`config.mk`:
```
export PLATFORM = asap7
export DESIGN_NAME = exec_sequencer
export DESIGN_NICKNAME = d
export VERILOG_FILES = /design/src/rtl/exec_sequencer.sv
export SDC_FILE = /design/constraint.sdc
export NUM_CORES = 1
export LEC_CHECK = 0
export BUFFER_PORTS_ARGS = -buffer_cell BUFx2_ASAP7_75t_R
export CORE_MARGIN = 1.5
export CORE_UTILIZATION = 27
export CORNER = TC
export CTS_CLUSTER_SIZE = 10
export DETAILED_ROUTE_END_ITERATION = 7
export GPL_ROUTABILITY_DRIVEN = 0
export SLEW_MARGIN = 20
export SYNTH_ARGS = -nofsm -noshare
export SYNTH_HDL_FRONTEND = slang
export SYNTH_SLANG_ARGS = --single-unit
export TNS_END_PERCENT = 20
```
`constraint.sdc`:
```
# times in ps, capacitances in fF
create_clock -name clk -period 500 [get_ports clk]
set_input_delay 150 -clock clk [delete_from_list [all_inputs] [get_ports clk]]
set_output_delay 150 -clock clk [all_outputs]
set_load 1 [all_outputs]
```
`src/rtl/exec_sequencer.sv`:
```
// -----------------------------------------------------------------------------
// exec_sequencer
//
// Instruction execution sequencer. It walks every instruction through FETCH,
// DECODE and then zero or more EXEC phases, and keeps doing so until the
// decoder raises halt. The number of execute phases for each instruction type
// comes from a packed lookup table parameter.
//
// Parameters
//   NUM_TYPES   number of instruction types (TYPE_W = clog2(NUM_TYPES))
//   MAX_PHASES  maximum execute phases per instruction (PH_W = clog2(MAX_PHASES+1))
//   PHASE_TABLE packed phase count per type, type t at [t*PH_W +: PH_W]
//   CNT_W       width of the retired-instruction counter
//
// Ports
//   clk          rising-edge clock
//   init_n       synchronous active-low reset
//   start        one-cycle request to begin execution
//   inst_type    decoded instruction type, sampled on the edge ending DECODE
//   halt         decoder halt flag, sampled with inst_type
//   stall        holds the current execute phase (only looked at in EXEC)
//   fetch_en     fetch-unit enable (FETCH)
//   decode_en    decoder enable (DECODE)
//   phase_en     one-hot execute-phase enable (EXEC)
//   inst_done    one-cycle pulse when an instruction retires
//   busy         high in FETCH, DECODE and EXEC
//   done         high in HALTED
//   bad_type     sticky illegal-type flag
//   retired      count of retired instructions (wraps silently)
//   dbg_state_o  current FSM state, for observation only
//
// Handshake: start is a single-cycle request with no ready. It is accepted on
// a rising edge only while the sequencer is IDLE or HALTED (busy=0); at any
// other time it is dropped without effect.
//
// Every output is a flop: each output register is loaded with the value that
// matches the state being entered, so outputs move only on rising clk.
// -----------------------------------------------------------------------------
module exec_sequencer #(
    parameter int NUM_TYPES  = 8,
    parameter int MAX_PHASES = 4,
    parameter logic [NUM_TYPES*$clog2(MAX_PHASES+1)-1:0] PHASE_TABLE =
        {3'd0, 3'd3, 3'd2, 3'd0, 3'd1, 3'd0, 3'd3, 3'd0},
    parameter int CNT_W      = 16
) (
    input  logic                                                   clk,
    input  logic                                                   init_n,
    input  logic                                                   start,
    input  logic [((NUM_TYPES > 1) ? $clog2(NUM_TYPES) : 1)-1:0]   inst_type,
    input  logic                                                   halt,
    input  logic                                                   stall,
    output logic                                                   fetch_en,
    output logic                                                   decode_en,
    output logic [MAX_PHASES-1:0]                                  phase_en,
    output logic                                                   inst_done,
    output logic                                                   busy,
    output logic                                                   done,
    output logic                                                   bad_type,
    output logic [CNT_W-1:0]                                       retired,
    output logic [2:0]                                             dbg_state_o
);

    localparam int TYPE_W = (NUM_TYPES > 1) ? $clog2(NUM_TYPES) : 1;
    localparam int PH_W   = $clog2(MAX_PHASES + 1);

    typedef enum logic [2:0] {
        IDLE   = 3'd0,
        FETCH  = 3'd1,
        DECODE = 3'd2,
        EXEC   = 3'd3,
        HALTED = 3'd4
    } state_t;

    state_t                state_q, state_d;
    logic [PH_W-1:0]       p_q, p_d;          // current execute phase index
    logic [PH_W-1:0]       n_q, n_d;          // phase count of the instruction in flight
    logic                  bad_q, bad_d;
    logic [CNT_W-1:0]      retired_q, retired_d;
    logic                  retire;

    logic                  fetch_q, fetch_d;
    logic                  decode_q, decode_d;
    logic [MAX_PHASES-1:0] phase_q, phase_d;
    logic                  inst_done_q, inst_done_d;
    logic                  busy_q, busy_d;
    logic                  done_q, done_d;

    logic [PH_W-1:0]       lut_n;
    logic                  lut_bad;

    // Table lookup. A type outside the table, or an entry larger than
    // MAX_PHASES, is treated as a zero-phase instruction and flagged.
    always_comb begin
        lut_n   = '0;
        lut_bad = 1'b1;
        for (int t = 0; t < NUM_TYPES; t++) begin
            if (inst_type == TYPE_W'(t)) begin
                lut_n   = PHASE_TABLE[t*PH_W +: PH_W];
                lut_bad = 1'b0;
            end
        end
        if (lut_n > PH_W'(MAX_PHASES)) begin
            lut_n   = '0;
            lut_bad = 1'b1;
        end
    end

    // Next-state logic
    always_comb begin
        state_d   = state_q;
        p_d       = p_q;
        n_d       = n_q;
        bad_d     = bad_q;
        retired_d = retired_q;
        retire    = 1'b0;

        case (state_q)
            IDLE, HALTED: begin
                if (start) begin
                    state_d   = FETCH;
                    retired_d = '0;
                    bad_d     = 1'b0;
                end
            end
            FETCH: begin
                state_d = DECODE;
            end
            DECODE: begin
                if (halt) begin
                    state_d = HALTED;
                end else begin
                    bad_d = bad_q | lut_bad;
                    n_d   = lut_n;
                    p_d   = '0;
                    if (lut_n == '0) begin
                        // Nothing to execute: retire straight back into FETCH.
                        state_d = FETCH;
                        retire  = 1'b1;
                    end else begin
                        state_d = EXEC;
                    end
                end
            end
            EXEC: begin
                if (!stall) begin
                    if (p_q == n_q - PH_W'(1)) begin
                        state_d = FETCH;
                        p_d     = '0;
                        retire  = 1'b1;
                    end else begin
                        p_d = p_q + PH_W'(1);
                    end
                end
            end
            default: begin
                state_d = IDLE;
                p_d     = '0;
            end
        endcase

        if (retire) begin
            retired_d = retired_q + CNT_W'(1);
        end
    end

    // Output values for the state being entered. inst_done rides on the
    // transition into FETCH, so it coincides with the next fetch_en.
    always_comb begin
        fetch_d     = (state_d == FETCH);
        decode_d    = (state_d == DECODE);
        phase_d     = '0;
        if (state_d == EXEC) begin
            phase_d = MAX_PHASES'(1) << p_d;
        end
        inst_done_d = retire;
        busy_d      = (state_d == FETCH) || (state_d == DECODE) || (state_d == EXEC);
        done_d      = (state_d == HALTED);
    end

    always_ff @(posedge clk) begin
        if (!init_n) begin
            state_q     <= IDLE;
            p_q         <= '0;
            n_q         <= '0;
            bad_q       <= 1'b0;
            retired_q   <= '0;
            fetch_q     <= 1'b0;
            decode_q    <= 1'b0;
            phase_q     <= '0;
            inst_done_q <= 1'b0;
            busy_q      <= 1'b0;
            done_q      <= 1'b0;
        end else begin
            state_q     <= state_d;
            p_q         <= p_d;
            n_q         <= n_d;
            bad_q       <= bad_d;
            retired_q   <= retired_d;
            fetch_q     <= fetch_d;
            decode_q    <= decode_d;
            phase_q     <= phase_d;
            inst_done_q <= inst_done_d;
            busy_q      <= busy_d;
            done_q      <= done_d;
        end
    end

    assign fetch_en    = fetch_q;
    assign decode_en   = decode_q;
    assign phase_en    = phase_q;
    assign inst_done   = inst_done_q;
    assign busy        = busy_q;
    assign done        = done_q;
    assign bad_type    = bad_q;
    assign retired     = retired_q;
    assign dbg_state_o = state_q;

endmodule

```
# --- Word-level counts from Yosys, hierarchy flattened ---
# Index checks and enable logic that the tools add are counted.
classes:
  add_sub_neg: 3
  multipliers: 0
  div: 0
  n_lt_le_gt_ge: 1
  n_eq_ne: 18
  n_shift: 1
  muxes: 38
  n_bitwise: 2
  reduce_logical: 14
op_table:
  columns: ["cell", "count"]
  rows:
  - ["2-to-1 mux 16 bit", 3]
  - ["2-to-1 mux 3 bit", 14]
  - ["== test 3 x 2 -> 1 bit (second input constant)", 6]
  - ["== test 3 bit (second input constant)", 6]
  - ["adder 16 x 1 -> 16 bit (second input constant)", 1]
  - ["2-to-1 mux 1 bit", 15]
  - ["one-hot mux 3 bit (4 select lines)", 1]
  - ["== test 3 x 1 -> 1 bit (second input constant)", 3]
  - ["zero test 3 bit", 3]
  - ["one-hot mux 3 bit (3 select lines)", 1]
  - ["AND reduction 2 bit", 3]
  - ["nonzero test 2 bit", 3]
  - ["2-to-1 mux 2 bit", 2]
  - ["!= test 2 bit (second input constant)", 2]
  - ["one-hot mux 1 bit (2 select lines)", 2]
  - ["<< shifter 1 x 3 -> 4 bit (first input constant)", 1]
  - ["adder 3 x 1 -> 3 bit (second input constant)", 1]
  - ["== test 3 bit", 1]
  - ["greater-than comparator 3 bit (second input constant)", 1]
  - ["AND reduction 3 bit", 1]
  - ["OR reduction 3 bit", 1]
  - ["subtractor 3 x 1 -> 3 bit (second input constant)", 1]
  - ["logical OR 1 bit", 2]
  - ["OR reduction 2 bit", 1]
  - ["2 further kinds", 2]
totals:
  regBits: 35
  latchBits: 0
  ramBits: 0
  mem_bits_ro: 0
  input_bits: 8
  output_inout_bits: 29
  word_cells: 88
  n_memories: 0

# --- Depth between registers and ports, before layout ---
# Gate-level depths: netlist of the first run.
depth:
  ltp_word: 17
  ltp_mapped: 7
  depth_no_buf: 6

# --- Least setup slack after synthesis of the first run ---
# No wires, ideal clock.
synth_timing:
  path_kind: "input -> register"
  startpoint: "input port inst_type[1] (netlist name)"
  endpoint: "register retired_q[13], in the netlist retired[13]"
  setup_time_ps: 6.5
  arrival_ps: 346.4
  required_ps: 493.5
  slack_ps: 147.1
  cell_stages: 7
  n_path_buf: 1
  cell_sequence: "AND2x2 XNOR2x2 AND2x2 OR3x2 BUFx6f AND4x1 AO221x2"
synth_between:
  elab_chain_cells: 16
  word_cells_on_any_way: 24
  classes_between: "order compare: 1; eq/ne: 7; mux: 12; reduce/logical: 4"
synth_rtl:
  columns: ["element", "line_no", "source"]
  rows:
  - ["from (decl)", "49", "input logic [((NUM_TYPES > 1) ? $clog2(NUM_TYPES) : 1)-1:0] inst_type,"]
  - ["== test 3 x 1 -> 1 bit", "97", "if (inst_type == TYPE_W'(t)) begin"]
  - ["2-to-1 mux 2 bit", "97", null]
  - ["2-to-1 mux 3 bit (5 in series)", "97", null]
  - ["2-to-1 mux 3 bit *", "97", null]
  - ["greater-than comparator 3 bit", "102", "if (lut_n > PH_W'(MAX_PHASES)) begin"]
  - ["2-to-1 mux 3 bit *", "102", null]
  - ["zero test 3 bit *", "135", "if (lut_n == '0) begin"]
  - ["2-to-1 mux 1 bit *", "135", null]
  - ["2-to-1 mux 1 bit *", "129", "if (halt) begin"]
  - ["one-hot mux 1 bit (2 select lines) *", "117", "case (state_q)"]
  - ["nonzero test 2 bit (no source line)", null, null]
  - ["AND reduction 2 bit (no source line)", null, null]
  - ["to (signal assigned)", "198", "retired_q <= retired_d;"]
  - ["to (decl)", "78", "logic [CNT_W-1:0] retired_q, retired_d;"]
# Every way passes the cells marked *; elsewhere a longest branch is shown, timed or not.
# A chain may end at the register's enable or synchronous reset.

# --- Worst setup path after layout of the first run ---
layout_timing:
  startpoint: "input port inst_type[2] (netlist name)"
  endpoint: "register retired_q[9], in the netlist retired[9]"
# The elaborated chain is that of the path after synthesis.

==> flow_summary.yaml, run 1 <==
logic_synthesis:
  synth.most_common_cell: "INVx1"
  ys.warnings.count: 1
  synth_top_area_share_pct: 33.95
  synth_commonest_cells: "39 x INVx1, 33 x DFFHQNx1, 25 x AND2x2"
  synth.area.top_cells: "DFFHQNx1 34%, AND2x2 7.7%, AND3x1 7.1%, OA21x2 6.5%, INVx1 6.0%"
  ys_ff_latch: 33
  synth_cell_types: 35
  syn_area_um2: 28.34
  synth_flop_cell: "DFFHQNx1"
  postSynth.asyncResetShare_pct: 0
  syn_nets: 245
  syn_inst: 237
  yosysSeqAreaShare_pct: 33.95
  avgSynthCellArea_um2: 0.1196
  yosysTopAreaCell: "DFFHQNx1"
die:
  fp.dieH_um: 13.25
  core_area_um2: 102.0
  ios: 37
  die_x_um: 13.25
  start_util_pct: 27.80
  die-area_um2: 175.4
  rows: 37
cts:
  numCtsBuffers: 5
  ctsLongestPathBuffers: 2
  cts_root_buf: "BUFx2"
  clk_pin_slew_ps: 33
  cts_resized: 0
  htree_num_levels: 2
  clkSinkCount: 33
  worstSkewPairLatency_ps: 52
  cts_tree: "done"
  cts_setup_buffers: 0
  cts_hold_buf: 0
global_route:
  grtUsageTotal_pct: 3.970
  grt_start_max_net_pins: 40
  grt_pass1_wl_um: 926
  grt_overflow: 0
  first_global_vias: 2019
critical_path:
  r2r_slack_ps: 173
  cp.arrival_ps: 398
  cp_max_fo: 27
  path_class: "primary input to flip-flop"
  cp-start-kind: "primary input"
  crit_path_end_kind: "flip-flop"
  cp.required_ps: 549
sta:
  relSlewSlack_pct: 58.05
  fmax_mhz: 2868
  slew_viol_final: 0
  final.setup.tns_ps: 0
  finalSetupViolations: 0
  fin_skew_ps: 4.093
  setup_ws_ps: 151.3
  worst_slew_pin_slew_ps: 134.2
  rsz0062_at_grt: "no"
  hold_viol_final: 0
  period_share_pct: 69.74
  finalCriticalPeriod_ps: 348.7
pwr:
  power-per-cell-area_mw_per_mm2: 5200
  p_leak_nw: 32.06
  ir_drop_mv: 0.9559
route:
  wl_m4_um: 28
  drt_pass1_iterations: 3
  viasPerCell: 6.035
  num_vias: 2082
  wl_per_cell_um: 1.623
  drcViolationCount: 0
  wl_m3_um: 287
  drt_iter0_markers: 36
  m2_length_um: 217
  totalWireLength_um: 560
  drtAntennaViolNets: 0
finish:
  syn2layout_area_growth_pct: 17.59
  num-fill-cells: 508
  finalCoreUtilization_pct: 32.69
  final_nets: 278
  layout-drive-gt1-share_pct: 41.70
  antennaDiodeCount: 0
run_status:
  status: "complete, no violations"
run:
  drv_cap: 0
min_path:
  worstHoldPathType: "flip-flop to flip-flop"
placed_design:
  dpl_worst_slack_ps: 98.22
  port-buffer-count: 36
  post-dp-hpwl_um: 429.9
==> cell type report <==
type | instances | area (um2) | share of cell area [%]
multi-input cells | 151 | 15.75 | 47.24
well taps | 74 | 2.158 | 6.474
flip-flops and latches | 33 | 9.623 | 28.87
inverters | 43 | 1.968 | 5.906
repair buffers | 36 | 2.624 | 7.874
clock buffers | 8 | 1.210 | 3.631
==> layout by cell type, fill, tap and decap left out, types with 2 or more instances in the layout <==
cell type and n:
NAND2x1 4, OR3x2 2, AND3x1 23, AOI211x1 2, AND5x1 3, AO21x1 6, NOR3x1 2, OR3x1 10
INVx1 39, BUFx2 41, XNOR2x2 2, AND2x2 25, BUFx10 2, INVx2 3, AND4x1 11, AO221x1 3
OR5x1 2, DFFHQNx1 33, NOR2x1 10, OA21x2 18, OR2x2 5, OR4x1 5, AOI21x1 2, AO221x2 8
==> per-layer routing <==
layer	up-vias	share of wire (%)	global-route usage, %
M5	0	4.6	1.672
M2	1064	39	8.076
M3	100	51	8.396
M7	-	0	0
M4	33	5.0	1.092
M6	0	0	0
M1	885	-	-
==> per-stage QoR <==
step / total power, mW / hold slack [ps] / std cells / area (um2)
floorplan: 0.1003 / 61.36 / 237 / 28.34
global placement: 0.1022 / 59.53 / 337 / 32.12
detailed placement: 0.1022 / 59.52 / 337 / 32.12
CTS: 0.1746 / 58.63 / 345 / 33.33
global route: 0.1782 / 63.66 / 345 / 33.33
finish: 0.1733 / 58.15 / 345 / 33.33
==> path summary, 6_finish.rpt <==
path,startpoint,end,cells after the start
worst max-delay path,inst_type[2],retired[9],7
worst min-delay path,bad_type,bad_type,2
worst max register to register,p_q[1],retired[9],6
worst min register to register,bad_type,bad_type,2
==> power breakdown <==
group,switching (mW),internal (mW),leakage (nW)
Combinational,0.00990,0.00720,23.1
Sequential,0.00168,0.0798,7.25
Clock,0.0281,0.0466,1.67
Total,0.0396,0.134,32.1
==> logic make-up (layout without fill, tap and decap cells) <==
group	count (synthesis)	in the layout	synth area share (%)
AND/OR/NAND/NOR	104	104	34.52
flip-flops	33	33	33.95
buffers and inverters	53	87	10.49
AO/OA/AOI/OAI	45	45	19.91
XOR/XNOR	2	2	1.132
==> state kept, by name (all words and copies together), names as in the netlist <==
signal       flops
decode_en        1
phase_en         4
inst_done        1
p_q              3
dbg_state_o      3
n_q              2
busy             1
bad_type         1
retired         16
fetch_en         1
==> critical path, stage by stage <==
cell	delay, ps
BUFx2	16
AND2x2	21
XNOR2x2	36
AND2x2	23
OR3x2	64
AND5x1	45
AO221x2	35
No activity file was read; power rests on OpenSTA's default activity.
==> run 2: changes to the inputs <==
==> constraint.sdc (replaced) <==
# times in ps, capacitances in fF
create_clock -name clk -period 282 [get_ports clk]
set_input_delay 84.6 -clock clk [delete_from_list [all_inputs] [get_ports clk]]
set_output_delay 84.6 -clock clk [all_outputs]
set_load 1 [all_outputs]
==> run 2 against run 1 <==
Global-route usage is 0.35 points higher. Power is 51% higher. First-iteration DRC count is 69% higher. Worst setup slack worse by 160 ps. Critical endpoint is now retired[12]. The run now ends with setup timing unresolved. Final cell count is 14% higher. Sequential power is 77% higher. Design area is 13% higher. Register-to-register slack worse by 180 ps. Critical path depth stayed put. Die area stayed put.
==> flow_summary.yaml, run 2 (synthesis gave the netlist of run 1 again) <==
run_status:
  status: "complete, but fails checks"
  violations: "setup timing"
cts:
  worstSkewPairLatency_ps: 52
  cts_tree: "done"
  numCtsBuffers: 5
  clkSinkCount: 33
  cts_root_buf: "BUFx2"
  clk_pin_slew_ps: 32
  htree_num_levels: 2
  cts_hold_buf: 0
  ctsLongestPathBuffers: 2
critical_path:
  cp-start-kind: "flip-flop"
  cp.arrival_ps: 330
  crit_path_start: "p_q[0]"
  cp.required_ps: 325
  cpLargestDelayFamily: "simple AND/OR/NAND/NOR gates"
  crit_buf_inv: 2
  reg2reg_depth: 7
  critPathSlowestCell: "DFFHQNx1"
  r2r_slack_ps: -5
  crit_path_cell_trace: "BUFx3, OR3x1, AOI211x1, OR3x2, BUFx6f, AND5x1, AO21x2"
  crit_path_end_kind: "flip-flop"
  path_class: "flip-flop to flip-flop"
  critPathMaxStageDelay_ps: 71
  cp_max_fo: 8
  rr_startpoint: "p_q[0]"
  rr_endpoint: "retired[12]"
finish:
  final_cell_area_um2: 37.50
  antennaDiodeCount: 0
  multi_input_area_um2: 16.01
  syn2layout_area_growth_pct: 32.30
  num-fill-cells: 540
  layout-drive-gt1-share_pct: 51.26
  largest_register_ffs: 16
  most-common-layout-cells: "42 x BUFx2, 42 x BUFx3, 38 x INVx1"
  final_nets: 326
  regArea_um2: 9.623
global_route:
  first_global_vias: 2223
  top_usage_layer: "M3"
  grt_pass1_wl_um: 1001
  use_m3_pct: 8.838
  grtUsageTotal_pct: 4.320
  grt_use_m4_pct: 1.382
  grt_overflow: 0
  grt_start_max_net_pins: 27
  m2_usage_pct: 8.814
pwr:
  ir_drop_mv: 1.625
  intPower_mw: 0.1923
  power-per-cell-area_mw_per_mm2: 7001
  p_comb_share_pct: 16.7
  p_leak_nw: 41.03
  p_clk_share_pct: 28.5
  swShare_pct: 26.74
  p_seq_share_pct: 54.7
  switching_power_mw: 0.07020
sta:
  worst_slew_pin_slew_ps: 87.94
  finalSetupViolations: 6
  fin_skew_ps: 4.846
  period_share_pct: 101.7
  hold_viol_final: 0
  finalCriticalPeriod_ps: 286.7
  final.setup.tns_ps: -17.81
  slew_viol_final: 0
  setup_ws_ps: -4.737
  rsz0062_at_grt: "yes"
  fmax_mhz: 3488
  relSlewSlack_pct: 72.52
min_path:
  min_from: "bad_type"
  worstHoldPathType: "flip-flop to flip-flop"
  hold-path-endpoint: "bad_type"
  hold_depth: 2
route:
  drt_iter0_markers: 61
  drt_pass1_iterations: 2
  wl_per_cell_um: 1.561
  viasPerCell: 5.849
  drtAntennaViolNets: 0
  num_vias: 2293
  drcViolationCount: 0
  totalWireLength_um: 612
placed_design:
  post-dp-hpwl_um: 481.6
  port-buffer-count: 36
  placed_area_um2: 35.85
die:
  die-area_um2: 175.4
  start_util_pct: 27.80
  core_area_um2: 102.0
  rows: 37
  die_x_um: 13.25
  ios: 37
  fp.dieH_um: 13.25
run:
  drv_cap: 0
==> run 2: cell count changes in the layout (fill, tap and decap cells not counted), moves of 2 or more <==
| cell | before | now |
|---|---|---|
| AND2x2 | 25 | 23 |
| AND2x4 | 1 | 3 |
| BUFx10 | 2 | 0 |
| BUFx3 | 0 | 42 |
| BUFx6f | 0 | 6 |
==> run 2: worst max-delay path by stage <==
stage / endpoint / slack (ps) / cells past startpoint
2_1_floorplan: retired[13] / -3 / 7
3_3_place_gp: retired[13] / -29 / 8
3_5_place_dp: retired[13] / -32 / 8
4_1_cts: retired[7] / -5 / 7
5_1_grt: retired[7] / -13 / 7
6_report: retired[12] / -5 / 7
==> run 2: power by group through the flow <==
stage	logic [mW]	clock network, mW	registers, mW
floorplan	0.0286	0	0.150
global placement	0.0412	0	0.150
detailed placement	0.0413	0	0.150
CTS	0.0426	0.0758	0.144
global route	0.0463	0.0802	0.144
finish	0.0440	0.0749	0.144
==> run 2: timing repair <==
| item | in CTS | in global routing |
|---|---|---|
| endpoints found under the setup margin | 9 | 21 |
| endpoints found under the hold margin | 0 | 0 |
| cloned | 0 | 1 |
| resized for setup | 0 | 8 |
| setup buffers | 5 | 2 |
| pin swaps | 2 | 6 |
==> run 2: layout make-up <==
class                      instances  share of cell area [%]
clock buffer                       7                   1.477
sequential                        33                   25.66
multi-input combinational        151                   42.69
tap                               74                   5.754
inverter                          43                   5.288
timing repair buffer              84                   19.13
==> run 2: metrics by stage <==
step	total power, mW	setup WS [ps]	hold WS [ps]	std cells	util [%]
finish	0.2625	-4.737	58.95	392	36.78
global route	0.2703	-12.62	63.50	392	36.78
CTS	0.2621	-4.879	59.72	389	36.19
detailed placement	0.1913	-31.59	60.62	377	35.16
global placement	0.1912	-29.30	60.03	377	35.16
floorplan	0.1782	-2.631	61.36	237	-
==> run 2: worst min-delay path, cell delays in order, from the launching register on <==
cell,delay (ps)
DFFHQNx1,52
INVx1,10
AND3x1,15
==> run 2: per-layer routing <==
metal	part of all wire (%)	wire, um
M2	39	239
M3	50	304
M4	6.5	40
M5	4.4	27
M6	0	0
M7	0	0
==> run 3: changes to the inputs <==
--- a/config.mk
+++ b/config.mk
@@ -5,6 +5,7 @@
 export SDC_FILE = /design/constraint.sdc
 export NUM_CORES = 1
 export LEC_CHECK = 0
+export ABC_AREA = 1
 export BUFFER_PORTS_ARGS = -buffer_cell BUFx2_ASAP7_75t_R
 export CORE_MARGIN = 1.5
 export CORE_UTILIZATION = 27
==> run 3 against run 2 <==
Critical endpoint is now retired[1]. Worst hold slack about the same. Wire length shrank 12%. Register-to-register slack better by 13 ps. Clock power rose by 32%. Area after synthesis rose by 0.10%. Combinational power down 4.8%. The flow now finishes without violations. Sequential power barely moved.
==> flow_summary.yaml, run 3 <==
critical_path:
  path_class: "flip-flop to flip-flop"
  r2r_slack_ps: 8
  reg2reg_depth: 8
  cp-start-kind: "flip-flop"
  cp.arrival_ps: 313
  crit_path_end_kind: "flip-flop"
  cp_max_fo: 7
  rr_endpoint: "retired[1]"
  cp.required_ps: 321
  rr_startpoint: "n_q[1]"
die:
  ios: 37
  rows: 37
  fp.dieH_um: 13.25
  die-area_um2: 175.6
  start_util_pct: 27.83
  core_area_um2: 102.0
  die_x_um: 13.25
sta:
  fin_skew_ps: 5.060
  slew_viol_final: 0
  rsz0062_at_grt: "yes"
  worst_slew_pin_slew_ps: 64.67
  hold_ws_ps: 58.98
  hold_viol_final: 0
  fmax_mhz: 3655
  final.setup.tns_ps: 0
  setup_ws_ps: 8.400
  relSlewSlack_pct: 79.79
  finalCriticalPeriod_ps: 273.6
  finalSetupViolations: 0
  period_share_pct: 97.02
cts:
  numCtsBuffers: 5
  cts_hold_buf: 0
  worstSkewPairLatency_ps: 52
  ctsLongestPathBuffers: 2
  cts_root_buf: "BUFx2"
  cts_tree: "done"
  clkSinkCount: 33
  htree_num_levels: 2
  clk_pin_slew_ps: 32
route:
  drt_iter0_markers: 27
  wl_per_cell_um: 1.425
  num_vias: 1993
  totalWireLength_um: 540
  drt_pass1_iterations: 3
  drtAntennaViolNets: 0
  viasPerCell: 5.259
  drcViolationCount: 0
logic_synthesis:
  ys.warnings.count: 1
  ys_ff_latch: 33
  synth-adder-area-share_pct: 0
  synth_cell_types: 25
  postSynth.asyncResetShare_pct: 0
  syn_nets: 248
  yosysTopAreaCell: "DFFHQNx1"
  yosysSeqAreaShare_pct: 33.92
  synth_comb_area_leader: "simple AND/OR/NAND/NOR gates"
  syn_area_um2: 28.37
  synth.most_common_cell: "INVx1"
  synth_commonest_cells: "40 x INVx1, 35 x NOR2x1, 33 x DFFHQNx1"
  synth_xor_area_share_pct: 2.878
  synth.area.top_cells: "DFFHQNx1 34%, NOR2x1 11%, NAND2x1 9.9%, AOI21x1 7.8%, INVx1 6.2%"
  synth-simple-area-share_pct: 36.38
  synth_flop_cell: "DFFHQNx1"
  synth_compound_area_share_pct: 17.68
  avgSynthCellArea_um2: 0.1182
  syn_inst: 240
  synth_top_area_share_pct: 33.92
finish:
  largest_register_ffs: 16
  layout-drive-gt1-share_pct: 32.46
  antennaDiodeCount: 0
  final_cell_area_um2: 35.93
  syn2layout_area_growth_pct: 26.62
  mostFrequentLayoutCell: "BUFx2"
  num-fill-cells: 540
  finalCoreUtilization_pct: 35.24
  final_nets: 312
  final_cells: 379
  most-common-layout-cells: "42 x BUFx2, 39 x INVx1, 35 x NOR2x1"
global_route:
  grt_start_max_net_pins: 13
  grt_pass1_wl_um: 889
  first_global_vias: 1897
  grt_overflow: 0
  grtUsageTotal_pct: 3.869
placed_design:
  dpl_worst_slack_ps: -15.21
  port-buffer-count: 36
  dp.cells: 366
  post-dp-hpwl_um: 440.7
  placed_area_um2: 34.64
pwr:
  power-per-cell-area_mw_per_mm2: 7927
  p_total_mw: 0.2848
  p_leak_nw: 34.11
  ir_drop_mv: 2.125
run:
  drv_cap: 0
min_path:
  worstHoldPathType: "primary input to flip-flop"
  hold-path-endpoint: "dbg_state_o[2]"
  hold_depth: 3
  min_from: "start"
run_status:
  status: "complete, no violations"
run 3: cells by family after synthesis:
group,after synthesis
XOR/XNOR,5
AND/OR/NAND/NOR,106
AO/OA/AOI/OAI,46
buffers and inverters,50
flip-flops,33
run 3: how the worst max path moves through the flow:
stage	from	endpoint	slack, ps
floorplan	p_q[0]	retired[8]	-10
global placement	inst_type[0]	retired[7]	-11
detailed placement	inst_type[0]	retired[3]	-15
CTS	retired[1]	retired[11]	3
global route	n_q[1]	retired[1]	-2
finish	n_q[1]	retired[1]	8
run 3: what timing repair did:
item	CTS	global route
gates resized for setup	0	0
setup endpoints to repair	0	11
setup buffers	0	5
run 3: cell type report:
cell class / instances / area, um2 / area share (%)
Timing Repair Buffer: 62 / 5.074 / 14.12
Inverter: 45 / 2.056 / 5.722
Sequential cell: 33 / 9.623 / 26.79
Multi-Input combinational cell: 157 / 16.17 / 45.01
Clock buffer: 8 / 0.8456 / 2.354
Tap cell: 74 / 2.158 / 6.006
run 3: critical path, stage by stage (launching register included):
cell      delay, ps
DFFHQNx1         75
NAND2x1          26
XOR2x2           39
NAND2x1          10
NOR2x1           18
AOI21x1          23
BUFx6f           27
OR3x1            29
AOI21x1          13
run 3: power by group:
part / internal, mW / switching, mW / total, mW
sequential: 0.142 / 0.00196 / 0.144
clock: 0.0511 / 0.0478 / 0.0988
combinational: 0.0180 / 0.0239 / 0.0419
run 3: metal layers:
metal / global-route usage [%] / wire length (um)
M5: 1.580 / 22
M3: 7.342 / 242
M2: 8.741 / 245
M6: 0 / 0
M7: 0 / 0
M4: 1.248 / 30
